<file path="config.mk">
export PLATFORM = asap7
export DESIGN_NAME = addsub_rr_sched
export DESIGN_NICKNAME = d
export VERILOG_FILES = /design/src/rtl/addsub_rr_sched.sv
export SDC_FILE = /design/constraint.sdc
export NUM_CORES = 1
export LEC_CHECK = 0
export ABC_AREA = 0
export BUFFER_PORTS_ARGS = -buffer_cell BUFx2_ASAP7_75t_R
export CAP_MARGIN = 40
export CORE_ASPECT_RATIO = 1.75
export CORE_MARGIN = 1.2
export CORE_UTILIZATION = 40
export CORNER = WC
export CTS_CLUSTER_SIZE = 24
export DETAILED_ROUTE_END_ITERATION = 10
export PLACE_DENSITY = 0.66
export SLEW_MARGIN = 20
export SYNTH_ARGS = -nofsm -noshare
export SYNTH_HDL_FRONTEND = slang
export SYNTH_SLANG_ARGS = --single-unit
</file>
<file path="constraint.sdc">
# times in ps, capacitances in fF
create_clock -name clk -period 2470 [get_ports clk]
set_clock_uncertainty 15 [all_clocks]
set_input_delay 0 -clock clk [delete_from_list [all_inputs] [get_ports clk]]
set_output_delay 0 -clock clk [all_outputs]
set_load 3 [all_outputs]
</file>
<file path="src/rtl/addsub_rr_sched.sv">
`default_nettype none
// +------------------------------------------------------------------+
// | addsub_rr_sched : round-robin scheduler sharing one ripple add/sub |
// | Rev 1.0                                                            |
// +------------------------------------------------------------------+
module addsub_rr_sched #(
  parameter int N    = 32,
  parameter int NREQ = 4,
  parameter int PW   = $clog2(NREQ)
) (
  input  logic              clk,
  input  logic              rst,
  input  logic [NREQ-1:0]   req_i,
  input  logic [NREQ-1:0]   sub_i,
  input  logic [NREQ*N-1:0] a_i,
  input  logic [NREQ*N-1:0] b_i,
  output logic [NREQ-1:0]   gnt_o,
  output logic [NREQ-1:0]   done_o,
  output logic [N-1:0]      result_o,
  output logic              ovf_o,
  output logic              busy_o
);

  typedef enum logic [1:0] {
    S_IDLE = 2'd0,
    S_EXEC = 2'd1,
    S_DONE = 2'd2
  } state_e;

  localparam logic [PW:0] C_NREQ = (PW+1)'(NREQ);

  state_e            state_q;
  logic [PW-1:0]     ptr_q;
  logic [PW-1:0]     win_q;
  logic [N-1:0]      opa_q;
  logic [N-1:0]      opb_q;
  logic              ops_q;
  logic [NREQ-1:0]   done_q;
  logic [N-1:0]      result_q;
  logic              ovf_q;
  logic              busy_q;

  logic [PW-1:0]     ptr_d;
  logic [PW-1:0]     w_base;
  logic [NREQ-1:0]   w_elig;
  logic [PW:0]       w_idx;
  logic              w_found;
  logic [PW-1:0]     w_pick;
  logic [N-1:0]      w_sel_a;
  logic [N-1:0]      w_sel_b;
  logic              w_sel_s;
  logic [N-1:0]      w_bx;
  logic [N-1:0]      w_sum;
  logic              w_c;
  logic              w_cmsb;
  logic              w_ovf;

  assign ptr_d  = (win_q == PW'(NREQ-1)) ? '0 : win_q + 1'b1;
  assign w_base = (state_q == S_DONE) ? ptr_d : ptr_q;

  // The completing requester is masked so a still-high req is not re-served at once.
  always_comb begin
    w_elig = '0;
    if (state_q == S_IDLE)      w_elig = req_i;
    else if (state_q == S_DONE) w_elig = req_i & ~done_q;
  end

  always_comb begin
    w_found = 1'b0;
    w_pick  = '0;
    w_idx   = '0;
    for (int off = 0; off < NREQ; off++) begin
      w_idx = {1'b0, w_base} + (PW+1)'(off);
      if (w_idx >= C_NREQ) w_idx = w_idx - C_NREQ;
      if (!w_found && w_elig[w_idx[PW-1:0]]) begin
        w_found = 1'b1;
        w_pick  = w_idx[PW-1:0];
      end
    end
  end

  always_comb begin
    w_sel_a = '0;
    w_sel_b = '0;
    w_sel_s = 1'b0;
    for (int i = 0; i < NREQ; i++) begin
      if (w_pick == PW'(i)) begin
        w_sel_a = a_i[i*N +: N];
        w_sel_b = b_i[i*N +: N];
        w_sel_s = sub_i[i];
      end
    end
  end

  // Grant is visible in the arbitration cycle itself; reset forces it low at once.
  assign gnt_o = (w_found && !rst) ? (NREQ'(1) << w_pick) : '0;

  // Shared ripple add/sub; overflow is carry-into-MSB xor carry-out.
  always_comb begin
    w_bx   = opb_q ^ {N{ops_q}};
    w_c    = ops_q;
    w_cmsb = 1'b0;
    w_sum  = '0;
    for (int i = 0; i < N; i++) begin
      if (i == N-1) w_cmsb = w_c;
      w_sum[i] = opa_q[i] ^ w_bx[i] ^ w_c;
      w_c      = (opa_q[i] & w_bx[i]) | (opa_q[i] & w_c) | (w_bx[i] & w_c);
    end
    w_ovf = w_cmsb ^ w_c;
  end

  always_ff @(posedge clk or posedge rst) begin
    if (rst) begin
      state_q  <= S_IDLE;
      ptr_q    <= '0;
      win_q    <= '0;
      opa_q    <= '0;
      opb_q    <= '0;
      ops_q    <= 1'b0;
      done_q   <= '0;
      result_q <= '0;
      ovf_q    <= 1'b0;
      busy_q   <= 1'b0;
    end else begin
      done_q <= '0;
      case (state_q)
        S_IDLE: begin
          if (w_found) begin
            opa_q   <= w_sel_a;
            opb_q   <= w_sel_b;
            ops_q   <= w_sel_s;
            win_q   <= w_pick;
            state_q <= S_EXEC;
            busy_q  <= 1'b1;
          end
        end
        S_EXEC: begin
          result_q <= w_sum;
          ovf_q    <= w_ovf;
          done_q   <= NREQ'(1) << win_q;
          state_q  <= S_DONE;
          busy_q   <= 1'b1;
        end
        S_DONE: begin
          ptr_q <= ptr_d;
          if (w_found) begin
            opa_q   <= w_sel_a;
            opb_q   <= w_sel_b;
            ops_q   <= w_sel_s;
            win_q   <= w_pick;
            state_q <= S_EXEC;
            busy_q  <= 1'b1;
          end else begin
            state_q <= S_IDLE;
            busy_q  <= 1'b0;
          end
        end
        default: begin
          state_q <= S_IDLE;
          busy_q  <= 1'b0;
        end
      endcase
    end
  end

  assign done_o   = done_q;
  assign result_o = result_q;
  assign ovf_o    = ovf_q;
  assign busy_o   = busy_q;

endmodule
`default_nettype wire

</file>
* Yosys cells after proc, flatten, opt, wreduce, memory -nomap -nowiden
Cells that the tools add are included.
Cells by class: add/sub/neg operators 8, $lt $le $gt $ge 8, equality and inequality tests 7, shift-type cells 2, mux-type cells 44, bitwise gates (word level) 228, reduce and logical (&&, ||, !) cells 12
Operators with widths (number):
- $mux W32 | 8
- $and A1 B1 Y1 | 96
- $xor A1 B1 Y1 | 65
- $or A1 B1 Y1 | 64
- $xor A32 B32 Y32 | 1
- $mux W2 | 11
- $mux W4 | 4
- $mux W1 | 15
- $lt A2 B3 Y1 const B | 4
- $ge A3 B3 Y1 const B | 3
- $bmux W1 S2 | 4
- $eq A2 B2 Y1 const B | 4
- $shl A1 B2 Y4 const A | 2
- $sub A2 B1 Y2 const B | 4
- $add A2 B2 Y3 const B | 2
- $pmux W2 S3 | 1
- $and A4 B4 Y4 | 1
- $eq A2 B1 Y1 const B | 2
- $logic_and A1 B1 Y1 | 4
- $logic_not A1 Y1 | 4
- $logic_not A2 Y1 | 2
- $not A4 Y4 | 1
- $add A2 B1 Y3 const B | 1
- $ge A2 B3 Y1 const B | 1
- 5 further kinds | 5
Storage, ports and cells: register bits 109, input bits 266, output and inout port bits 42, word-level logic and storage cells 319

* Longest topological paths before layout
Gate-level depths: netlist (run 1).
depth after elaboration 98, gate-level depth with buffers 66, depth with buffers taken out 65

* Worst setup path after synthesis (run 1)
Ideal clock, no wire load.
path kind reg2reg, from register ops_q, to register ovf_q (netlist: ovf_o), library setup time 37.1 ps, arrival 2320.5 ps, data required time 2417.9 ps, slack 97.3 ps, stages on the path, launching flop included 67, path buffers 2, clock period less this slack 2372.7 ps, cells stage by stage DFFASRHQNx1 BUFx2 BUFx2 XOR2x2 FAx1 INVx1 FAx1 INVx1 FAx1 INVx1 FAx1 INVx1 FAx1 INVx1 FAx1 INVx1 FAx1 INVx1 (+31 left out) INVx1 FAx1 INVx1 FAx1 INVx1 FAx1 INVx1 FAx1 INVx1 FAx1 INVx1 FAx1 INVx1 FAx1 INVx1 OR3x1 OA211x2 AOI21x1
Between the ends: longest elaborated chain between the ends 98, elaborated cells on any way between the ends 162, those cells by class 162 x bitwise
Ends and longest elaborated chain:
- from (decl) | line 37 | logic ops_q;
- from (signal assigned) | line 131 | ops_q <= w_sel_s;
- from (signal assigned) | line 149 | ops_q <= w_sel_s;
- $xor A32 B32 Y32 | line 100 | w_bx = opb_q ^ {N{ops_q}};
- $and A1 B1 Y1 | line 107 | w_c = (opa_q[i] & w_bx[i]) | (opa_q[i] & w_c) | (w_bx[i] & w_c);
- $or A1 B1 Y1 (2 in a row) | line 107
- $and A1 B1 Y1 | line 107
- $or A1 B1 Y1 (2 in a row) | line 107
- $and A1 B1 Y1 | line 107
- $or A1 B1 Y1 (2 in a row) | line 107
- $and A1 B1 Y1 | line 107
- (+75 left out)
- $or A1 B1 Y1 (2 in a row) | line 107
- $and A1 B1 Y1 | line 107
- $or A1 B1 Y1 (2 in a row) | line 107
- $and A1 B1 Y1 | line 107
- $or A1 B1 Y1 (2 in a row) | line 107
- $and A1 B1 Y1 | line 107
- $or A1 B1 Y1 (2 in a row) | line 107
- $xor A1 B1 Y1 (*) | line 109 | w_ovf = w_cmsb ^ w_c;
- to (signal assigned) | line 139 | ovf_q <= w_ovf;
- to (decl) | line 40 | logic ovf_q;
Mark *: on every way between the ends. The rest lies on a longest branch, timed or not. A chain may end at the register's enable or synchronous reset.

* Worst setup path after layout (run 1)
Same ends and word-level chain as after synthesis.

==> impl_metrics.toml, run 1 <==
[run_status]
outcome = "complete, no violations"

[die]
start_util_pct = 40.8
num_rows = 82
core-area_sq_um = 282
die_area_sq_um = 378
fp.dieW_um = 15.2
die_h_um = 24.8
pin_count = 308

[timing]
hold_violations = 0
max-slew-margin-rel_pct = 29.3
max_freq_ghz = 0.431
final_max_slew_viol_count = 0
post-route-period-util_pct = 94.0
setup_violations = 0
fin_crit_ps = 2322
worstMarginPinSlew_ps = 226

[final_layout]
area_growth_pct = 41.1
nNetsFinal = 1736
final_cell_mix = "BUFx2, OA21x2, DFFASRHQNx1, TIEHIx1, INVx1"
mostFrequentLayoutCell = "BUFx2"
antennaDiodeCount = 0
fin_area_sq_um = 162
drive_gt1_share_pct = 59.5

[worst_setup_path]
critPathLaunch = "ops_q"
crit_path_end_kind = "flop"
required_ps = 2505
crit_type = "reg -> reg"
r2r_start = "ops_q"
slowest_stage = "DFFASRHQNx1"
cp_num_buf_inv = 30
start_kind = "flop"
critPathTopFamily = "adder cells"
cp_max_fo = 4
arrival_ps = 2357
crit_path_max_incr_delay_ps = 117

[clocking]
cts_tree = "built"
cts.sinks = 109
clockRootBuffer = "BUFx8"
clock_path_buffers = 2
cts_buffers = 9
clock_latency_ps = 81
htreeDepth = 3
clkTransAtPathRegs_ps = 29

[grt]
grt_max_degree = 77
first_global_vias = 10039
gr-total-overflow = 0
grt_pass1_wl_um = 5270
grt_use_total_pct = 11.0

[route]
viasPerCell = 6.54
dr.pass1.iters = 4
drtAntennaViolNets = 0
vias = 10518
drc_errors = 0
routedWlPerCell_um = 2.13
wirelength_um = 3420
drtIter0Drc = 186

[synthesis]
synth.yosys.seq_area_share_pct = 35.9
synth.avg_cell_area_sq_um = 0.137
netlist_area_sq_um = 115
ys_ff_latch = 109
synth_warnings = 1
synth_top_cell_by_area = "DFFASRHQNx1"
syn_inst = 840
synth_top_area_share_pct = 35.9
netlist-cell-type-count = 28
synth_area_leaders = "DFFASRHQNx1, OA21x2, AO221x1"

[placement]
io_buffer_count = 307
placed_cell_area_sq_um = 143
dp_hpwl_um = 2520
gp_congestion = 0.578

[job]
cap_violations = 0

[hold_path]
hold_class = "in -> async"
synthesized netlist by cell type:
cell	n
AO221x1	66
AOI21x1	3
BUFx2	66
OA21x2	202
AO22x1	1
OA211x2	5
XNOR2x2	3
BUFx6f	3
OR3x1	4
OA22x2	33
NAND2x1	68
NOR3x1	1
BUFx3	6
AO21x1	3
OR5x1	1
TIEHIx1	1
AND4x1	1
OR2x2	1
DFFASRHQNx1	109
OR4x1	1
NOR2x1	6
AND3x1	72
XOR2x2	32
AND2x2	9
FAx1	30
OAI21x1	2
INVx1	109
OAI22x1	2
flip-flops by register name, summed over array words and instances (netlist names):
signal and flops:
result_o 32, done_o 4, busy_o 1, state_q 2, opa_q 32, ovf_o 1, ops_q 1, win_q 2
ptr_q 2, opb_q 32
final cells by class:
class / count / area (sq um)
well taps: 164 / 4.78
clock inverters: 3 / 0.248
clock buffers: 12 / 2.00
inverters: 109 / 4.86
fillers: 1563 / 120
flip-flops and latches: 109 / 41.3
tie cells: 109 / 4.77
repair buffers: 556 / 41.2
multi-input cells: 546 / 63.1
cell families (layout without fill, tap and decap cells):
group | after synthesis | count (layout) | synth area share (%)
buf+inv | 184 | 680 | 9.16
compound gates | 317 | 317 | 32.1
simple gates | 164 | 164 | 12.6
other cells | 1 | 109 | 0.0380
xor+xnor | 35 | 35 | 4.88
fa+ha+maj | 30 | 30 | 5.32
flops | 109 | 109 | 35.9
routing by layer:
layer  vias up  wire, um  share of wire, %  global-route usage, %
M1        3942         -                 -                      -
M2        5714      1180                35                   22.9
M3         723      1660                49                   22.4
M4         139       398                12                   4.38
M5           0       176               5.1                   4.02
M6           0         0                 0                      0
M7           -         0                 0                      0
worst reg2reg max path, delay by kind of cell (launching register included):
| family | cells | stage delay [ps] |
|---|---|---|
| flops | 1 | 117 |
| compound gates | 2 | 75 |
| fa+ha+maj | 30 | 1112 |
| buf+inv | 30 | 871 |
| simple gates | 1 | 46 |
| xor+xnor | 1 | 55 |
final timing paths:
path,to,slack [ps],cells past startpoint
max,ovf_o,148,64
min,opa_q[12],16,6
max reg2reg,ovf_o,148,64
min reg2reg,ovf_o,69,1
max in group asynchronous,opb_q[27],2303,8
min in group clk,opb_q[19],16,5
what timing repair did:
action / in CTS / in global routing
setup buffers: 0 / 1
setup endpoints to repair: 0 / 3
hold endpoints to repair: 98 / 2
hold buffers: 230 / 1
resized for setup: 0 / 4
per-stage QoR:
| step | instances | setup slack (ps) | utilization [%] | TNS [ps] | hold slack, ps |
|---|---|---|---|---|---|
| 2_1_floorplan | 948 | 97.3 | - | 0 | 34.0 |
| 6_report | 1608 | 148 | 57.5 | 0 | 16.4 |
| 4_1_cts | 1604 | 4.72 | 57.3 | 0 | 12.5 |
| 5_1_grt | 1608 | -1.07 | 57.5 | -1.07 | 11.3 |
| 3_5_place_dp | 1359 | 13.6 | 50.6 | 0 | 23.6 |
| 3_3_place_gp | 1359 | 32.0 | 50.6 | 0 | 24.0 |
Power of run 1 is left out: the tool's default activity adds up to more than one toggle a clock period on the data nets, which glitch-free logic cannot reach.
==> run 2: changes to the inputs <==
CORE_MARGIN = 1   (was 1.2)
REMOVE_ABC_BUFFERS = 1   (was not set)
==> run 2 against run 1 <==
Against the previous run: non-clock buffer count rose by 20; critical endpoint is now result_o[31]; cell area rose by 1.2%; global-route usage increased by 0.29 points; maximum frequency increased by 1.3%; cell count is 1.2% higher; die area decreased by 4.2%; utilization grew 0.68 points; routed wire length fell by 2.9%; largest cell class unchanged.
==> impl_metrics.toml, run 2 (synthesized netlist as in run 1, its figures left out) <==
[clocking]
cts.sinks = 109
clkTransAtPathRegs_ps = 28
clock_path_buffers = 2
cts_tree = "built"
clockRootBuffer = "BUFx8"
cts_buffers = 9
htreeDepth = 3
ctsResizeCount = 0
cts_setup_buffers = 0
clock_latency_ps = 81

[grt]
gr-total-overflow = 0
grt_pass1_wl_um = 5150
grt_max_degree = 69
grt_use_total_pct = 11.2
first_global_vias = 10461

[die]
die_h_um = 24.4
pin_count = 308
start_util_pct = 40.8
fp.dieW_um = 14.8
die_area_sq_um = 362
core-area_sq_um = 282
num_rows = 82

[placement]
io_buffer_count = 307
place_inst = 1365
dp_hpwl_um = 2390
gp_congestion = 0.572
preCtsSetupSlack_ps = 15.8

[route]
vias = 10583
dr.pass1.iters = 4
drtIter0Drc = 192
drc_errors = 0
wirelength_um = 3320
viasPerCell = 6.50
routedWlPerCell_um = 2.04
drtAntennaViolNets = 0

[timing]
max_freq_ghz = 0.436
layout_setup_ws_ps = 178
rsz0062_at_grt = "no"
fin_crit_ps = 2292
setup_violations = 0
hold_violations = 0
post-route-period-util_pct = 92.8
final_max_slew_viol_count = 0
whs_ps = 5.59
max-slew-margin-rel_pct = 14.7
worstMarginPinSlew_ps = 273

[final_layout]
area_growth_pct = 42.8
drive_gt1_share_pct = 60.0
mostFrequentLayoutCell = "BUFx2"
layout.cells.non_filler = 1628
final_cell_mix = "BUFx2, OA21x2, DFFASRHQNx1, TIEHIx1, INVx1"
antennaDiodeCount = 0
utilization_pct = 58.2
nNetsFinal = 1756

[job]
cap_violations = 0

[worst_setup_path]
arrival_ps = 2329
crit_path_end_kind = "flop"
r2r_end = "result_o[31]"
cp_max_fo = 8
start_kind = "flop"
regToRegSetupSlack_ps = 178
crit_type = "reg -> reg"
crit_path_max_incr_delay_ps = 115
required_ps = 2507
slowest_stage = "DFFASRHQNx1"
r2r_cells = 63
crit_top_cell = "FAx1"
r2r_start = "ops_q"

[run_status]
outcome = "complete, no violations"

[hold_path]
hold_class = "in -> async"
==> run 2: routing by layer <==
layer  vias to the layer above  routed length, um  GRT usage (%)
M1                        3982                  -              -
M2                        5694               1040           21.8
M3                         724               1710           24.6
M4                         183                361           3.70
M5                           0                211           4.54
M6                           0                  0              0
M7                           -                  0              0
==> run 2: what timing repair did <==
item,in CTS,in global routing
hold buffers,242,0
setup endpoints to repair,0,4
hold endpoints to repair,98,0
==> run 2: final cells by class <==
| cell class | count | area (sq um) |
|---|---|---|
| inverters | 109 | 4.86 |
| fillers | 1552 | 118 |
| clock buffers | 12 | 2.10 |
| repair buffers | 576 | 43.0 |
| flip-flops and latches | 109 | 41.3 |
| tie cells | 109 | 4.77 |
| well taps | 164 | 4.78 |
| clock inverters | 3 | 0.233 |
| multi-input cells | 546 | 63.1 |
==> run 2: worst max-delay path, delay by kind of cell (launching register included) <==
family	cells	cell delay (ps)
AOI/OAI and AO/OA	1	29
xor gates and xnor gates	3	138
DFF	1	115
adders and majority gates	29	1055
buffers and inverters	30	905
==> run 2: worst max path at each step <==
| stage | cells after the start | from | end |
|---|---|---|---|
| floorplan | 64 | ops_q | ovf_o |
| global placement | 64 | ops_q | result_o[31] |
| detailed placement | 64 | ops_q | ovf_o |
| CTS | 64 | ops_q | result_o[31] |
| global route | 64 | ops_q | ovf_o |
| finish | 63 | ops_q | result_o[31] |
==> run 2: stage by stage <==
step	setup TNS [ps]	cell area, sq um
after floorplan	-19.3	114
final	0	164
after detailed placement	0	143
after CTS	0	163
after global routing	0	164
after global placement	0	143
Power of run 2 is left out for the same reason.
==> run 3: changes to the inputs <==
clock period = 2570 ps   (was 2470 ps; I/O delays follow)
==> run 3 against run 2 <==
Against the previous run: cell count decreased by 0.12%; first-iteration DRC count is 27% higher; highest routed layer is now M7; non-clock buffer count decreased by 3; critical path depth grew 1; global-route usage shrank 0.097 points; routed wire length fell by 0.15%; utilization is 0.10 points lower; worst setup slack lost 7.8 ps; largest cell class unchanged.
==> impl_metrics.toml, run 3 (synthesized netlist as in run 1, its figures left out) <==
[hold_path]
hold-path-endpoint = "opb_q[16]"
hold_class = "in -> reg"
whs_path_depth = 5
hp-start = "b_i[112]"

[final_layout]
final_cell_mix = "BUFx2, OA21x2, DFFASRHQNx1, TIEHIx1, INVx1"
mostFrequentLayoutCell = "BUFx2"
area_growth_pct = 42.5
regArea_sq_um = 41.3
antennaDiodeCount = 0
nNetsFinal = 1753
drive_gt1_share_pct = 60.0
multi_input_area_sq_um = 63.1
nFillCells = 1570

[route]
drc_errors = 0
drtAntennaViolNets = 0
dr.pass1.iters = 4
viasPerCell = 6.50
wl_m2_um = 1030
drtIter0Drc = 243
wirelength_um = 3320
wl_m3_um = 1700
vias = 10577
m4_wirelength_um = 383
routedWlPerCell_um = 2.04

[clocking]
cts.sinks = 109
clockRootBuffer = "BUFx8"
clkTransAtPathRegs_ps = 31
clock_latency_ps = 82
ctsResizeCount = 0
clock_path_buffers = 2
cts_tree = "built"
cts_buffers = 9
htreeDepth = 3

[timing]
finalSetupTns_ps = 0
hold_violations = 0
max-slew-margin-rel_pct = 1.58
max_freq_ghz = 0.417
fin_crit_ps = 2400
worstMarginPinSlew_ps = 315
rsz0062_at_grt = "no"
setup_violations = 0
final_max_slew_viol_count = 0
post-route-period-util_pct = 93.4

[grt]
grt_pass1_wl_um = 5110
grt_use_total_pct = 11.1
grt_max_degree = 70
gr-total-overflow = 0
first_global_vias = 10404

[worst_setup_path]
r2r_end = "result_o[31]"
cp_max_fo = 4
start_kind = "flop"
arrival_ps = 2436
crit_top_cell = "FAx1"
r2r_cells = 64
crit_path_max_incr_delay_ps = 115
r2r_start = "ops_q"
crit_path_end_kind = "flop"
crit_type = "reg -> reg"
regToRegSetupSlack_ps = 170
required_ps = 2606
slowest_stage = "DFFASRHQNx1"

[placement]
gp_congestion = 0.568
io_buffer_count = 307
dp_hpwl_um = 2380

[die]
start_util_pct = 40.8
fp.dieW_um = 14.8
die_h_um = 24.4
core-area_sq_um = 282
pin_count = 308
die_area_sq_um = 362
num_rows = 82

[run_status]
outcome = "complete, no violations"

[job]
cap_violations = 0
run 3: per-stage QoR:
stage / instance area (sq um) / std cells / hold slack, ps / worst slack (ps) / util (%)
after CTS: 162 / 1615 / 12.3 / 74.5 / 57.6
final: 164 / 1626 / 14.5 / 170 / 58.1
after detailed placement: 143 / 1361 / 25.0 / 87.2 / 50.6
after global routing: 164 / 1626 / 10.6 / 2.20 / 58.1
after global placement: 143 / 1359 / 24.2 / 108 / 50.5
after floorplan: 114 / 873 / 34.3 / 80.7 / -
run 3: layer usage:
layer  GRT usage [%]  part of all wire [%]
M2              21.6                    31
M3              24.4                    51
M4              3.99                    12
M5              4.09                   6.0
M6            0.0539                 0.030
M7             0.109                  0.12
run 3: worst max-delay path by stage:
stage / cells after the start / startpoint / slack [ps] / endpoint
2_1_floorplan: 64 / ops_q / 81 / ovf_o
3_3_place_gp: 64 / ops_q / 108 / ovf_o
3_5_place_dp: 64 / ops_q / 87 / ovf_o
4_1_cts: 64 / ops_q / 75 / ovf_o
5_1_grt: 64 / ops_q / 2 / ovf_o
6_report: 64 / ops_q / 170 / result_o[31]
run 3: worst max-delay path, delay by kind of cell, from the launching register on:
kind / cells / cell delay [ps]
fa+ha+maj: 30 / 1158
buf+inv: 30 / 910
xor+xnor: 3 / 138
flops: 1 / 115
compound gates: 1 / 29
run 3: what timing repair did:
item | 4_1_cts | 5_1_grt
endpoints found under the hold margin | 98 | 12
setup endpoints to repair | 0 | 2
setup buffers | 0 | 6
hold buffers | 238 | 1
run 3: cell type report:
| cell class | count | share of cell area [%] |
|---|---|---|
| clock inverter | 2 | 0.116 |
| clock buffer | 14 | 1.33 |
| tie | 109 | 2.91 |
| multi-input combinational | 546 | 38.5 |
| timing repair buffer | 573 | 26.1 |
| sequential | 109 | 25.2 |
| tap | 164 | 2.92 |
| inverter | 109 | 2.96 |
Power of run 3 is left out for the same reason.
